<file path="config.mk">
export PLATFORM = asap7
export DESIGN_NAME = mem_initiator
export DESIGN_NICKNAME = d
export VERILOG_FILES = /design/src/rtl/mem_pkg.sv /design/src/rtl/mem_strobe_timer.sv /design/src/rtl/mem_initiator.sv
export SDC_FILE = /design/constraint.sdc
export NUM_CORES = 1
export LEC_CHECK = 0
export ABC_AREA = 1
export BUFFER_PORTS_ARGS = -buffer_cell BUFx2_ASAP7_75t_R
export CAP_MARGIN = 20
export CORE_MARGIN = 2
export CORE_UTILIZATION = 42
export CORNER = BC
export CTS_CLUSTER_SIZE = 40
export DETAILED_ROUTE_END_ITERATION = 8
export PLACE_DENSITY = 0.65
export SYNTH_ARGS = -nofsm -noshare
export SYNTH_HDL_FRONTEND = slang
export SYNTH_SLANG_ARGS = --single-unit
</file>
<file path="constraint.sdc">
# times in ps, capacitances in fF
create_clock -name clk -period 250 [get_ports clk]
set_input_delay 25 -clock clk [delete_from_list [all_inputs] [get_ports clk]]
set_output_delay 25 -clock clk [all_outputs]
set_load 2 [all_outputs]
</file>
<file path="src/rtl/mem_pkg.sv">
// Shared encodings for the byte-serial memory initiator: access sizes,
// FSM states and the size-to-byte-count helper.
package mem_pkg;

    localparam logic [1:0] WS_BYTE  = 2'b00;
    localparam logic [1:0] WS_HALF  = 2'b01;
    localparam logic [1:0] WS_WORD  = 2'b10;
    localparam logic [1:0] WS_DWORD = 2'b11;

    typedef enum logic [1:0] {
        IDLE,
        SETUP,
        STROBE,
        RESP
    } state_e;

    function automatic logic [3:0] ws_nbytes(input logic [1:0] ws);
        logic [3:0] n;
        case (ws)
            WS_BYTE: n = 4'd1;
            WS_HALF: n = 4'd2;
            WS_WORD: n = 4'd4;
            default: n = 4'd8;
        endcase
        return n;
    endfunction

endpackage

</file>
<file path="src/rtl/mem_strobe_timer.sv">
// Counts cycles spent in one strobe; expired is high during the limit-th
// enabled cycle so the owner can act on that same edge.
module mem_strobe_timer #(
    parameter int WIDTH = 5
) (
    input  logic             clk,
    input  logic             rst_n,
    input  logic             clear,
    input  logic             enable,
    input  logic [WIDTH-1:0] limit,
    output logic             expired
);

    localparam logic [WIDTH-1:0] ONE = WIDTH'(1);

    logic [WIDTH-1:0] count_q;
    logic [WIDTH-1:0] count_d;

    // NOTE: count_d gets its default before any branch, so no path leaves it unassigned and no latch is inferred.
    always_comb begin
        count_d = count_q;
        if (clear) begin
            count_d = '0;
        end else if (enable) begin
            count_d = count_q + ONE;
        end
    end

    assign expired = enable && (count_q == (limit - ONE));

    // NOTE: flops use non-blocking assignments so every register samples pre-edge values; rst_n is synchronous.
    always_ff @(posedge clk) begin
        if (!rst_n) begin
            count_q <= '0;
        end else begin
            count_q <= count_d;
        end
    end

endmodule

</file>
<file path="src/rtl/mem_initiator.sv">
// Initiator side of the Mov/Moc handshake: splits CPU loads/stores into
// big-endian single-byte memory transactions and assembles read data.
module mem_initiator
    import mem_pkg::*;
#(
    parameter int TIMEOUT   = 16,
    parameter int WR_CYCLES = 1
) (
    input  logic        clk,
    input  logic        rst_n,
    input  logic        req_valid,
    output logic        req_ready,
    input  logic        req_rw,
    input  logic [1:0]  req_ws,
    input  logic [7:0]  req_addr,
    input  logic [63:0] req_wdata,
    output logic        resp_valid,
    output logic        resp_err,
    output logic [63:0] resp_rdata,
    output logic        Mov,
    output logic        RW,
    output logic [7:0]  Address,
    output logic [1:0]  ws,
    output logic [31:0] DataIn,
    input  logic [31:0] DataOut,
    input  logic        Moc
);

    localparam int TMAX = (TIMEOUT > WR_CYCLES) ? TIMEOUT : WR_CYCLES;
    localparam int TW   = $clog2(TMAX + 1);
    localparam logic [TW-1:0] RD_LIMIT = TW'(TIMEOUT);
    localparam logic [TW-1:0] WR_LIMIT = TW'(WR_CYCLES);

    state_e      state_q, state_d;
    logic        rw_q, rw_d;
    logic [3:0]  n_q, n_d;
    logic [3:0]  k_q, k_d;
    logic [7:0]  addr_q, addr_d;
    logic [63:0] wshift_q, wshift_d;
    logic [63:0] accum_q, accum_d;
    logic        err_q, err_d;

    logic [3:0]    req_n;
    logic [3:0]    k_inc;
    logic          byte_done;
    logic          tmr_enable;
    logic          tmr_clear;
    logic          tmr_expired;
    logic [TW-1:0] tmr_limit;
    logic          data_out_unused;

    assign data_out_unused = ^DataOut[31:8];
    assign req_n           = ws_nbytes(req_ws);
    assign k_inc           = k_q + 4'd1;
    assign tmr_enable      = (state_q == STROBE);
    assign tmr_clear       = !tmr_enable;
    assign tmr_limit       = rw_q ? RD_LIMIT : WR_LIMIT;

    mem_strobe_timer #(
        .WIDTH (TW)
    ) u_timer (
        .clk     (clk),
        .rst_n   (rst_n),
        .clear   (tmr_clear),
        .enable  (tmr_enable),
        .limit   (tmr_limit),
        .expired (tmr_expired)
    );

    always_comb begin
        state_d   = state_q;
        rw_d      = rw_q;
        n_d       = n_q;
        k_d       = k_q;
        addr_d    = addr_q;
        wshift_d  = wshift_q;
        accum_d   = accum_q;
        err_d     = err_q;
        byte_done = 1'b0;

        case (state_q)
            IDLE: begin
                if (req_valid) begin
                    rw_d    = req_rw;
                    n_d     = req_n;
                    k_d     = 4'd0;
                    addr_d  = req_addr;
                    accum_d = '0;
                    err_d   = 1'b0;
                    // Left-justify the store value so its MSB leaves first.
                    wshift_d = req_rw ? '0 : (req_wdata << {4'd8 - req_n, 3'b000});
                    state_d = SETUP;
                end
            end

            SETUP: begin
                state_d = STROBE;
            end

            STROBE: begin
                if (rw_q) begin
                    // Moc is tested ahead of expiry so a coincident Moc succeeds.
                    if (Moc) begin
                        accum_d   = {accum_q[55:0], DataOut[7:0]};
                        byte_done = 1'b1;
                    end else if (tmr_expired) begin
                        err_d   = 1'b1;
                        accum_d = '0;
                        state_d = RESP;
                    end
                end else if (tmr_expired) begin
                    wshift_d  = {wshift_q[55:0], 8'h00};
                    byte_done = 1'b1;
                end

                if (byte_done) begin
                    k_d     = k_inc;
                    addr_d  = addr_q + 8'd1;
                    state_d = (k_inc == n_q) ? RESP : SETUP;
                end
            end

            RESP: begin
                state_d = IDLE;
            end

            default: begin
                state_d = IDLE;
            end
        endcase
    end

    always_ff @(posedge clk) begin
        if (!rst_n) begin
            state_q  <= IDLE;
            rw_q     <= 1'b1;
            n_q      <= 4'd0;
            k_q      <= 4'd0;
            addr_q   <= 8'd0;
            wshift_q <= '0;
            accum_q  <= '0;
            err_q    <= 1'b0;
        end else begin
            state_q  <= state_d;
            rw_q     <= rw_d;
            n_q      <= n_d;
            k_q      <= k_d;
            addr_q   <= addr_d;
            wshift_q <= wshift_d;
            accum_q  <= accum_d;
            err_q    <= err_d;
        end
    end

    assign req_ready  = (state_q == IDLE);
    assign resp_valid = (state_q == RESP);
    assign resp_err   = resp_valid && err_q;
    assign resp_rdata = (resp_valid && rw_q && !err_q) ? accum_q : '0;

    assign Mov     = (state_q == STROBE);
    assign RW      = rw_q;
    assign Address = addr_q;
    assign ws      = WS_BYTE;
    assign DataIn  = {24'h000000, wshift_q[63:56]};

endmodule

</file>
* Word level (Yosys, flattened, before mapping)
Cells that the tools add are included.
** Storage, ports and cells
- Register bits :: 153
- Output and inout bits :: 111
- Logic and storage cells :: 82
** Operators by class
- $add $sub $neg :: 5
- Equality and inequality tests :: 17
- Shifts and indexed selects :: 1
- Muxes and demuxes :: 35
- Reduce and logical (&&, ||, !) cells :: 15
** Operator list (count)
- 64-bit 2-to-1 mux :: 9
- 64-bit one-hot mux with 2 select lines :: 2
- 64-bit by 7-bit left shift with 64-bit output :: 1
- 8-bit 2-to-1 mux :: 2
- 8-bit one-hot mux with 2 select lines :: 1
- 2-bit 2-to-1 mux :: 6
- 4-bit one-hot mux with 3 select lines :: 1
- 4-bit AND reduction :: 3
- 3-bit by 2-bit != test with 1-bit output, second input constant :: 3
- 8-bit by 1-bit adder with 8-bit output, second input constant :: 1
- 1-bit 2-to-1 mux :: 8
- 4-bit 2-to-1 mux :: 2
- 2-bit != test, second input constant :: 4
- 2-bit one-hot mux with 4 select lines :: 1
- 4-bit one-hot mux with 2 select lines :: 1
- 2-bit equality test, second input constant :: 3
- 5-bit by 1-bit adder with 5-bit output, second input constant :: 1
- 5-bit equality test :: 1
- 5-bit 2-to-1 mux :: 1
- 5-bit AND reduction :: 1
- 5-bit by 1-bit subtractor with 5-bit output, second input constant :: 1
- 4-bit by 1-bit adder with 4-bit output, second input constant :: 1
- 2-bit by 1-bit equality test with 1-bit output, second input constant :: 2
- 4-bit equality test :: 1
- other kinds (10) :: 16

* Longest topological paths before layout
Gate-level depths: netlist (run 1).
- Word-level depth :: 9
- Depth in mapped cells :: 10
- Mapped depth without buffers :: 9

* Modules after synthesis
Synthesis (run 1) repeated with hierarchy kept, for this count alone.
** Unflattened totals
- Cell total of the unflattened synthesis :: 1080
- Area, all modules :: 129.602 µm²
** Modules (own cells, without submodules)
- mem_initiator :: times used 1, cells an instance 1024, area an instance 122.982 µm², sequential area each 43.157 µm²
- mem_strobe_timer :: times used 1, cells an instance 56, area an instance 6.619 µm², sequential area each 1.458 µm²

* Worst setup path after synthesis (run 1)
OpenSTA, ideal clock, no wires.
- Path kind :: reg2reg
- Start :: register state_q[1]
- End :: register wshift_q[14]
- Arrival time :: 188.8 ps
- Required time :: 235.0 ps
- Slack :: 46.2 ps
- Stages on the path, launching flop included :: 11
- Cells stage by stage :: DFFHQNx1 INVx2 NAND2x2 NOR2x2 NAND3x2 NAND2x2 INVx3 BUFx4f BUFx6f AOI21x1 OA21x2
** On the way
- Cells in the longest elaborated chain, start to end :: 4
- Elaborated cells on any way between the ends :: 9
** Ends and longest elaborated chain
- start: declaration :: line mem_initiator.sv:34 : state_e state_q, state_d;
- start signal: assignment :: line mem_initiator.sv:144 : state_q <= state_d;
- 2-bit equality test :: line mem_initiator.sv:55, mem_initiator.sv:81
- 1-bit logical AND :: line mem_strobe_timer.sv:29 : assign expired = enable && (count_q == (limit - ONE));
- 2-bit by 1-bit != test with 1-bit output (no line)
- 4-bit AND reduction (no line)
- end signal: assignment :: line mem_initiator.sv:149 : wshift_q <= wshift_d;
- end: declaration :: line mem_initiator.sv:39 : logic [63:0] wshift_q, wshift_d;
Several ways; a longest one is shown, not always the timed one.
A chain may end at the register's enable or synchronous reset.

* Final worst setup path (run 1)
- Start :: register state_q[0]
- End :: register wshift_q[43]
The elaborated chain is that of the path after synthesis.

==> results.env, run 1 <==
RUN_STATUS='complete, no violations'
DRT-M2-WL_MM=1.33
COUNT_OF_ANTENNA_VIOLATING_NETS_LEFT_AFTER_DETAILED_ROUTING=0
HOLD_VIOL_FINAL=0
ROW_COUNT=64
GRT_OVERFLOW_TOTAL=0
CTS.REPORTEDPATHS.CLKPINSLEW_PS=14
POSTSYNTHAREAPERCELL_SQ_UM=0.121
SYNTHDOMINANTAREACELLTYPE='DFFHQNx1'
POST-DP-HPWL_MM=2.39
STARTPOINT_TYPE='flop'
DETAIL_ROUTE.WIRELENGTH_MM=3.37
MAXIMUM_NUMBER_OF_PINS_ON_ONE_NET_BEFORE_GLOBAL_ROUTE_REPAIR=67
CRITICAL_PATH_ARRIVAL_PS=300
MAX_FREQ_MHz=4100
M4ROUTEDLENGTH_UM=322
CP-END-KIND='flop'
PIN_COUNT=222
P_PER_AREA_nW_PER_UM2=17000
CLOCK_TREE.HTREE_LEVEL_COUNT=4
RR_ENDPOINT='wshift_q[43]'
MULTI_INPUT_COMB_AREA_SQ_UM=71.2
ROUTED-VIA-COUNT=10244
REG2REG_DEPTH=9
CRIT_FANOUT=51
REG2REG_FROM='state_q[0]'
ROUTE.M3.WL_MM=1.55
REGISTER_AREA_SQ_UM=44.6
DETAILEDROUTE.FIRSTITERATIONVIOLATIONS=196
SYNTH_CELLS=1082
REPORT.FINAL.SETUP_VIOL=0
SYNTH_ASYNC_SR_FLOP_SHARE_PCT=0
DRIVE_ABOVE_1_SHARE_PCT=40.7
DRTPASS1ITERATIONS=4
ANTENNA-DIODE-COUNT=0
GRT_PASS1_WL_MM=5.08
ROUTABILITYCONGESTION=0.562
FINAL.MIN_CLOCK_PERIOD_PS=244
MIN_PATH_TYPE='in2reg'
TIMING.MAX_SLEW.REL_SLACK_PCT=42.0
REGTOREGSETUPSLACK_PS=6
INSERTION_DELAY_PS=64
CTS-ROOT-BUF='BUFx4'
DIE_X_UM=21.6
ROUTE.DETAILED.VIAS_PER_INST=6.88
WORST-SLEW-PIN-TRANSITION_PS=186
WORST_SETUP_SKEW_AFTER_LAYOUT_PS=4.51
WL_PER_CELL_UM=2.26
DESIGN.DIE.AREA_SQ_UM=468
SYNTH_WARNINGS=1
REPORT.POWER.TOTAL_mW=2.72
FILL_CELLS=1620
YOSYS-TOP-CELLS-AREA='DFFHQNx1 34%, AOI21x1 11%, NAND2x1 7.0%, AND2x2 5.5%, BUFx2 5.4%'
CTSLONGESTPATHBUFFERS=2
DRCVIOLATIONCOUNT=0
YOSYS.CELL_TYPES.COUNT=35
FINISH.INSTANCE_AREA_SQ_UM=160
TIMING.FINAL.MAX_SLEW_VIOLATIONS=0
CORE_AREA_SQ_UM=303
YOSYSSEQAREASHARE_PCT=34.1
TIMING.HOLD.WORST_PATH_DEPTH=4
CTS_NUM_SINKS=153
CELLLEAKAGEPOWER_nW=97.3
PERIOD_SHARE_PCT=97.7
FINAL_NET_COUNT=1460
YOSYS.AREA.TOP_TYPE_SHARE_PCT=34.1
STARTING_DENSITY_PCT=43.1
LAYOUT-AREA-OVERHEAD-VS-SYNTH_PCT=22.2
DIE_HEIGHT_UM=21.6
HOLDPATHEND='wshift_q[1]'
MAPPEDNETLISTAREA_SQ_UM=131
SYNTHESIZED_FLOP_AND_LATCH_TOTAL=153
PLACED_AREA_SQ_UM=142
GRT_PASS1_VIAS=9508
SETUP.WORST_PATH.CLASS='reg2reg'
POWER.IR.VDD_WORST_mV=5.97
HP-START='req_wdata[1]'
MAX_CAP_VIOLATIONS=0
WORST-ENDPOINT-REQUIRED_PS=306
SYNTH_FLOP_CELL='DFFHQNx1'
TRITONCTS='built'
INSERTED_CLOCK_BUFFERS=17
PORT_BUFFERS=171
GRT_USE_TOTAL_PCT=8.54
layout by cell type, fill, tap and decap left out, drive strengths merged, types with 5 or more instances in the layout:
cell / n
OA21: 53
INV: 145
OR4: 65
AOI211: 6
AO21: 77
OAI21: 23
OA22: 19
NAND3: 5
AOI22: 20
NAND2: 108
AND3: 12
AOI21: 121
AND2: 82
DFFHQN: 153
AOI221: 12
NOR2: 40
AO32: 9
TIELO: 26
BUF: 371
logic make-up (layout without fill, tap and decap cells):
family / count (synthesis) / in the layout / synth area share (%)
compound gates: 345 / 345 / 30.5
simple gates: 318 / 318 / 22.8
buf+inv: 261 / 516 / 12.1
flops: 153 / 153 / 34.1
xor+xnor: 4 / 4 / 0.491
other cells: 1 / 26 / 0.0335
cell type report:
cell class	count	share of cell area, %
multi-input cells	667	44.6
flip-flops and latches	153	27.9
repair buffers	346	17.0
inverters	138	3.86
clock buffers	25	3.13
well taps	128	2.34
tie cells	26	0.712
clock inverters	7	0.383
stage by stage:
step           setup WS (ps)  utilization (%)  setup TNS (ps)  cells  hold slack, ps
2_1_floorplan           46.2                -               0   1107            28.6
3_3_place_gp            22.2             46.9               0   1317            40.2
3_5_place_dp            20.5             46.9               0   1317            40.0
4_1_cts                 1.22             52.2               0   1485          0.0525
5_1_grt               -0.135             52.7          -0.135   1490           0.326
6_report                5.87             52.7               0   1490            2.09
critical path, stage by stage (launching register included):
cell	delay, ps
DFFHQNx2	47
BUFx3	21
NAND2x2	19
NOR2x2	16
NAND3x2	18
NAND2x2	14
BUFx6f	27
AND3x1	26
BUFx2	14
NOR2x1	6
routing by layer:
| layer | GRT usage [%] | vias up | share of wire (%) |
|---|---|---|---|
| M1 | - | 4093 | - |
| M2 | 19.7 | 5472 | 39 |
| M3 | 16.4 | 542 | 46 |
| M4 | 2.79 | 137 | 9.6 |
| M5 | 2.79 | 0 | 5.0 |
| M6 | 0 | 0 | 0 |
| M7 | 0 | - | 0 |
cells in the mapped netlist (20+ instances only):
| cell type | n |
|---|---|
| DFFHQNx1 | 153 |
| INVx1 | 134 |
| AOI21x1 | 121 |
| NAND2x1 | 105 |
| BUFx2 | 97 |
| AND2x2 | 82 |
| AO21x1 | 77 |
| OR4x1 | 65 |
| OA21x2 | 53 |
| NOR2x1 | 39 |
| OAI21x1 | 23 |
| AOI22x1 | 20 |
flip-flops by register name (all words and copies together), names as in the netlist, 2 cells and up:
name,flops
accum_q,64
wshift_q,64
Address,8
u_timer.count_q,5
k_q,4
n_q,4
state_q,2
power by group:
| part | internal (mW) | switching [mW] |
|---|---|---|
| combinational | 0.286 | 0.397 |
| clock | 0.575 | 0.389 |
| sequential | 1.03 | 0.0473 |
how the worst max path moves through the flow:
| stage | start | endpoint | slack [ps] | cells past startpoint |
|---|---|---|---|---|
| 2_1_floorplan | state_q[1] | wshift_q[14] | 46 | 10 |
| 3_3_place_gp | state_q[0] | wshift_q[48] | 22 | 8 |
| 3_5_place_dp | state_q[0] | wshift_q[51] | 21 | 8 |
| 4_1_cts | state_q[1] | resp_rdata[16] | 1 | 6 |
| 5_1_grt | state_q[0] | wshift_q[43] | -0.1 | 9 |
| 6_report | state_q[0] | wshift_q[43] | 6 | 9 |
repair_timing:
item                                    in CTS  in global routing
setup buffers                                2                  2
pin swaps                                    0                 12
endpoints found under the setup margin      64                 53
endpoints found under the hold margin       79                  2
hold buffers                               133                  2
resized for setup                           10                 20
gates cloned                                 1                  1
Power figures use the tool's default switching activity.
==> run 2: changes to the inputs <==
Settings changed: CORE_MARGIN 2 to 1, CORE_UTILIZATION 42 to 29, PLACE_DENSITY 0.65 to 0.5.
==> run 2 against run 1 <==
Compared with the run above: sequential power barely moved; clock power is 21% higher; total power is 7.7% higher; die area up 15%; largest power group is now clock.
==> results.env, run 2 (synthesis results as in run 1) <==
RUN_STATUS='complete, no violations'
TIMING.HOLD.WORST_PATH_DEPTH=4  # unchanged
DETAILEDROUTE.FIRSTITERATIONVIOLATIONS=143  # -27%
DETAIL_ROUTE.WIRELENGTH_MM=3.40  # +0.83%
ROUTE.DETAILED.VIAS_PER_INST=6.79  # -1.3%
WL_PER_CELL_UM=2.21  # -2.4%
MIN_PATH_TYPE='in2reg'
ROUTE.M3.WL_MM=1.59  # +2.6%
SW_FRAC_OF_TOTAL_PCT=29.4  # -1.2 points
POWER.INTERNAL_mW=2.07  # +9.5%
ROUTED-VIA-COUNT=10444  # +2.0%
MOST-COMMON-LAYOUT-CELLS='325 x BUFx2, 153 x DFFHQNx1, 133 x INVx1, 121 x AOI21x1, 105 x NAND2x1'
DIE_X_UM=23.2  # +7.3%
POST-DP-HPWL_MM=2.32  # -2.7%
FILL_CELLS=2179  # +35%
POWER.SHARE.COMBINATIONAL_PCT=23.6  # -1.5 points
CELLLEAKAGEPOWER_nW=99.0  # +1.8%
FIN_TNS_SETUP_PS=0  # unchanged
INSERTED_CLOCK_BUFFERS=17  # unchanged
CTS.REPORTEDPATHS.CLKPINSLEW_PS=14  # about the same
GRT_PASS1_VIAS=9917  # +4.3%
PERIOD_SHARE_PCT=97.7  # about the same
REPORT.FINAL.SETUP_VIOL=0  # unchanged
MAXIMUM_NUMBER_OF_PINS_ON_ONE_NET_BEFORE_GLOBAL_ROUTE_REPAIR=67  # unchanged
PORT_BUFFERS=171  # unchanged
INSERTION_DELAY_PS=65  # about the same
CRIT_FANOUT=28  # -45%
ROW_COUNT=78  # +22%
MAX_FREQ_MHz=4090  # about the same
HP-START='req_ws[0]'
STARTPOINT_TYPE='flop'
REG2REG_FROM='state_q[0]'
CLOCK_TREE.HTREE_LEVEL_COUNT=4  # unchanged
HOLD_VIOL_FINAL=0  # unchanged
COUNT_OF_ANTENNA_VIOLATING_NETS_LEFT_AFTER_DETAILED_ROUTING=0  # unchanged
P_PER_AREA_nW_PER_UM2=17900  # +5.3%
FINAL.MIN_CLOCK_PERIOD_PS=244  # +0.232 ps
POWER.IR.VDD_WORST_mV=6.12  # +2.4%
DRT-M2-WL_MM=1.46  # +9.8%
WORST-SLEW-PIN-TRANSITION_PS=132  # -53.8 ps
CTSLONGESTPATHBUFFERS=2  # unchanged
DESIGN.DIE.AREA_SQ_UM=540  # +15%
HOLDPATHEND='wshift_q[37]'
STARTING_DENSITY_PCT=29.3  # -14 points
TIMING.MAX_SLEW.REL_SLACK_PCT=58.8  # +17 points
TRITONCTS='built'
POWER.SWITCHING_uW=863  # +3.6%
MAX_CAP_VIOLATIONS=0  # unchanged
MOST_COMMON_CELL_AFTER_LAYOUT_FILL_AND_TAPS_ASIDE='BUFx2'
DRIVE_ABOVE_1_SHARE_PCT=41.4  # +0.68 points
WORST_SETUP_SKEW_AFTER_LAYOUT_PS=5.05  # +0.538 ps
REGTOREGSETUPSLACK_PS=6  # about the same
CP-END-KIND='flop'
P_SEQ_SHARE_PCT=36.6  # -2.9 points
SETUP_REPAIR_AFTER_GLOBAL_ROUTING_MISSED_ITS_MARGIN='yes'
TIMING.FINAL.MAX_SLEW_VIOLATIONS=0  # unchanged
DRCVIOLATIONCOUNT=0  # unchanged
DIE_HEIGHT_UM=23.2  # +7.3%
LAYOUT-AREA-OVERHEAD-VS-SYNTH_PCT=25.0
RR_ENDPOINT='accum_q[14]'
GRT_OVERFLOW_TOTAL=0  # unchanged
M4ROUTEDLENGTH_UM=230  # -29%
POST-ROUTE-WORST-SETUP-SLACK_PS=5.64  # -0.232 ps
DRTPASS1ITERATIONS=4  # unchanged
CTS-ROOT-BUF='BUFx4'
SETUP.WORST_PATH.CLASS='reg2reg'
PIN_COUNT=222  # unchanged
PRECTSSETUPSLACK_PS=23.0  # +2.48 ps
WORST-ENDPOINT-REQUIRED_PS=310  # +4 ps
ROUTABILITYCONGESTION=0.530  # -5.8%
FINAL_NET_COUNT=1482  # +1.5%
CTS_NUM_SINKS=153  # unchanged
GRT_PASS1_WL_MM=5.16  # +1.7%
GRT_USE_TOTAL_PCT=7.56  # -0.98 points
REG2REG_DEPTH=9  # unchanged
PWR-SHARE-CLK_PCT=39.7  # +4.3 points
ANTENNA-DIODE-COUNT=0  # unchanged
CRITICAL_PATH_ARRIVAL_PS=304  # +4 ps
CORE_AREA_SQ_UM=446  # +47%
run 2: stage by stage:
| step | instance area, sq um | util (%) | total power [mW] | hold WS, ps | std cells |
|---|---|---|---|---|---|
| 4_1_cts | 163 | 36.6 | 2.94 | 0.578 | 1538 |
| 6_report | 163 | 36.7 | 2.93 | 4.21 | 1539 |
| 2_1_floorplan | 132 | - | 1.63 | 28.6 | 1107 |
| 5_1_grt | 163 | 36.7 | 3.01 | 0.511 | 1539 |
| 3_3_place_gp | 144 | 32.3 | 1.73 | 40.1 | 1350 |
| 3_5_place_dp | 144 | 32.3 | 1.73 | 40.1 | 1350 |
run 2: worst max path at each step:
stage	startpoint	end	slack, ps	cells after the start
floorplan	state_q[1]	wshift_q[14]	46	10
global placement	state_q[1]	accum_q[13]	24	9
detailed placement	state_q[1]	accum_q[13]	23	9
CTS	state_q[1]	resp_rdata[54]	2	6
global route	state_q[0]	resp_rdata[53]	-0.9	6
finish	state_q[0]	accum_q[14]	6	9
run 2: what timing repair did:
| action | 4_1_cts | 5_1_grt |
|---|---|---|
| resized for setup | 3 | 4 |
| cloned | 1 | 0 |
| hold buffers | 154 | 0 |
| endpoints found under the setup margin | 64 | 76 |
| pin swaps | 1 | 1 |
| setup buffers | 3 | 1 |
| endpoints found under the hold margin | 84 | 0 |
run 2: area by class of cell:
type,instances,area [sq um],share of cell area (%)
Inverter,138,6.17,3.77
Timing Repair Buffer,367,28.9,17.7
Tie cell,26,1.14,0.696
Sequential cell,153,44.6,27.3
Clock buffer,26,6.37,3.90
Multi-Input combinational cell,668,70.6,43.2
Clock inverter,5,1.15,0.705
Tap cell,156,4.55,2.78
run 2: routing by layer:
metal | GRT usage, % | share of wire [%]
M2 | 18.2 | 43
M3 | 14.5 | 47
M4 | 2.26 | 6.8
M5 | 1.96 | 3.4
M6 | 0 | 0
M7 | 0 | 0
run 2: power groups by stage:
stage,logic [mW],clock network (mW),registers [mW]
final,0.693,1.17,1.07
after global routing,0.726,1.21,1.08
after CTS,0.693,1.18,1.07
after detailed placement,0.626,0,1.10
after global placement,0.626,0,1.10
after floorplan,0.533,0,1.10
run 2: worst max-delay path: stages, from the launching register on:
cell      delay, ps
DFFHQNx1         39
BUFx3            17
NAND2x2          20
INVx4            27
AO21x1           29
INVx1            11
OAI21x1          14
BUFx3            35
NAND2x1          20
AOI21x1           9
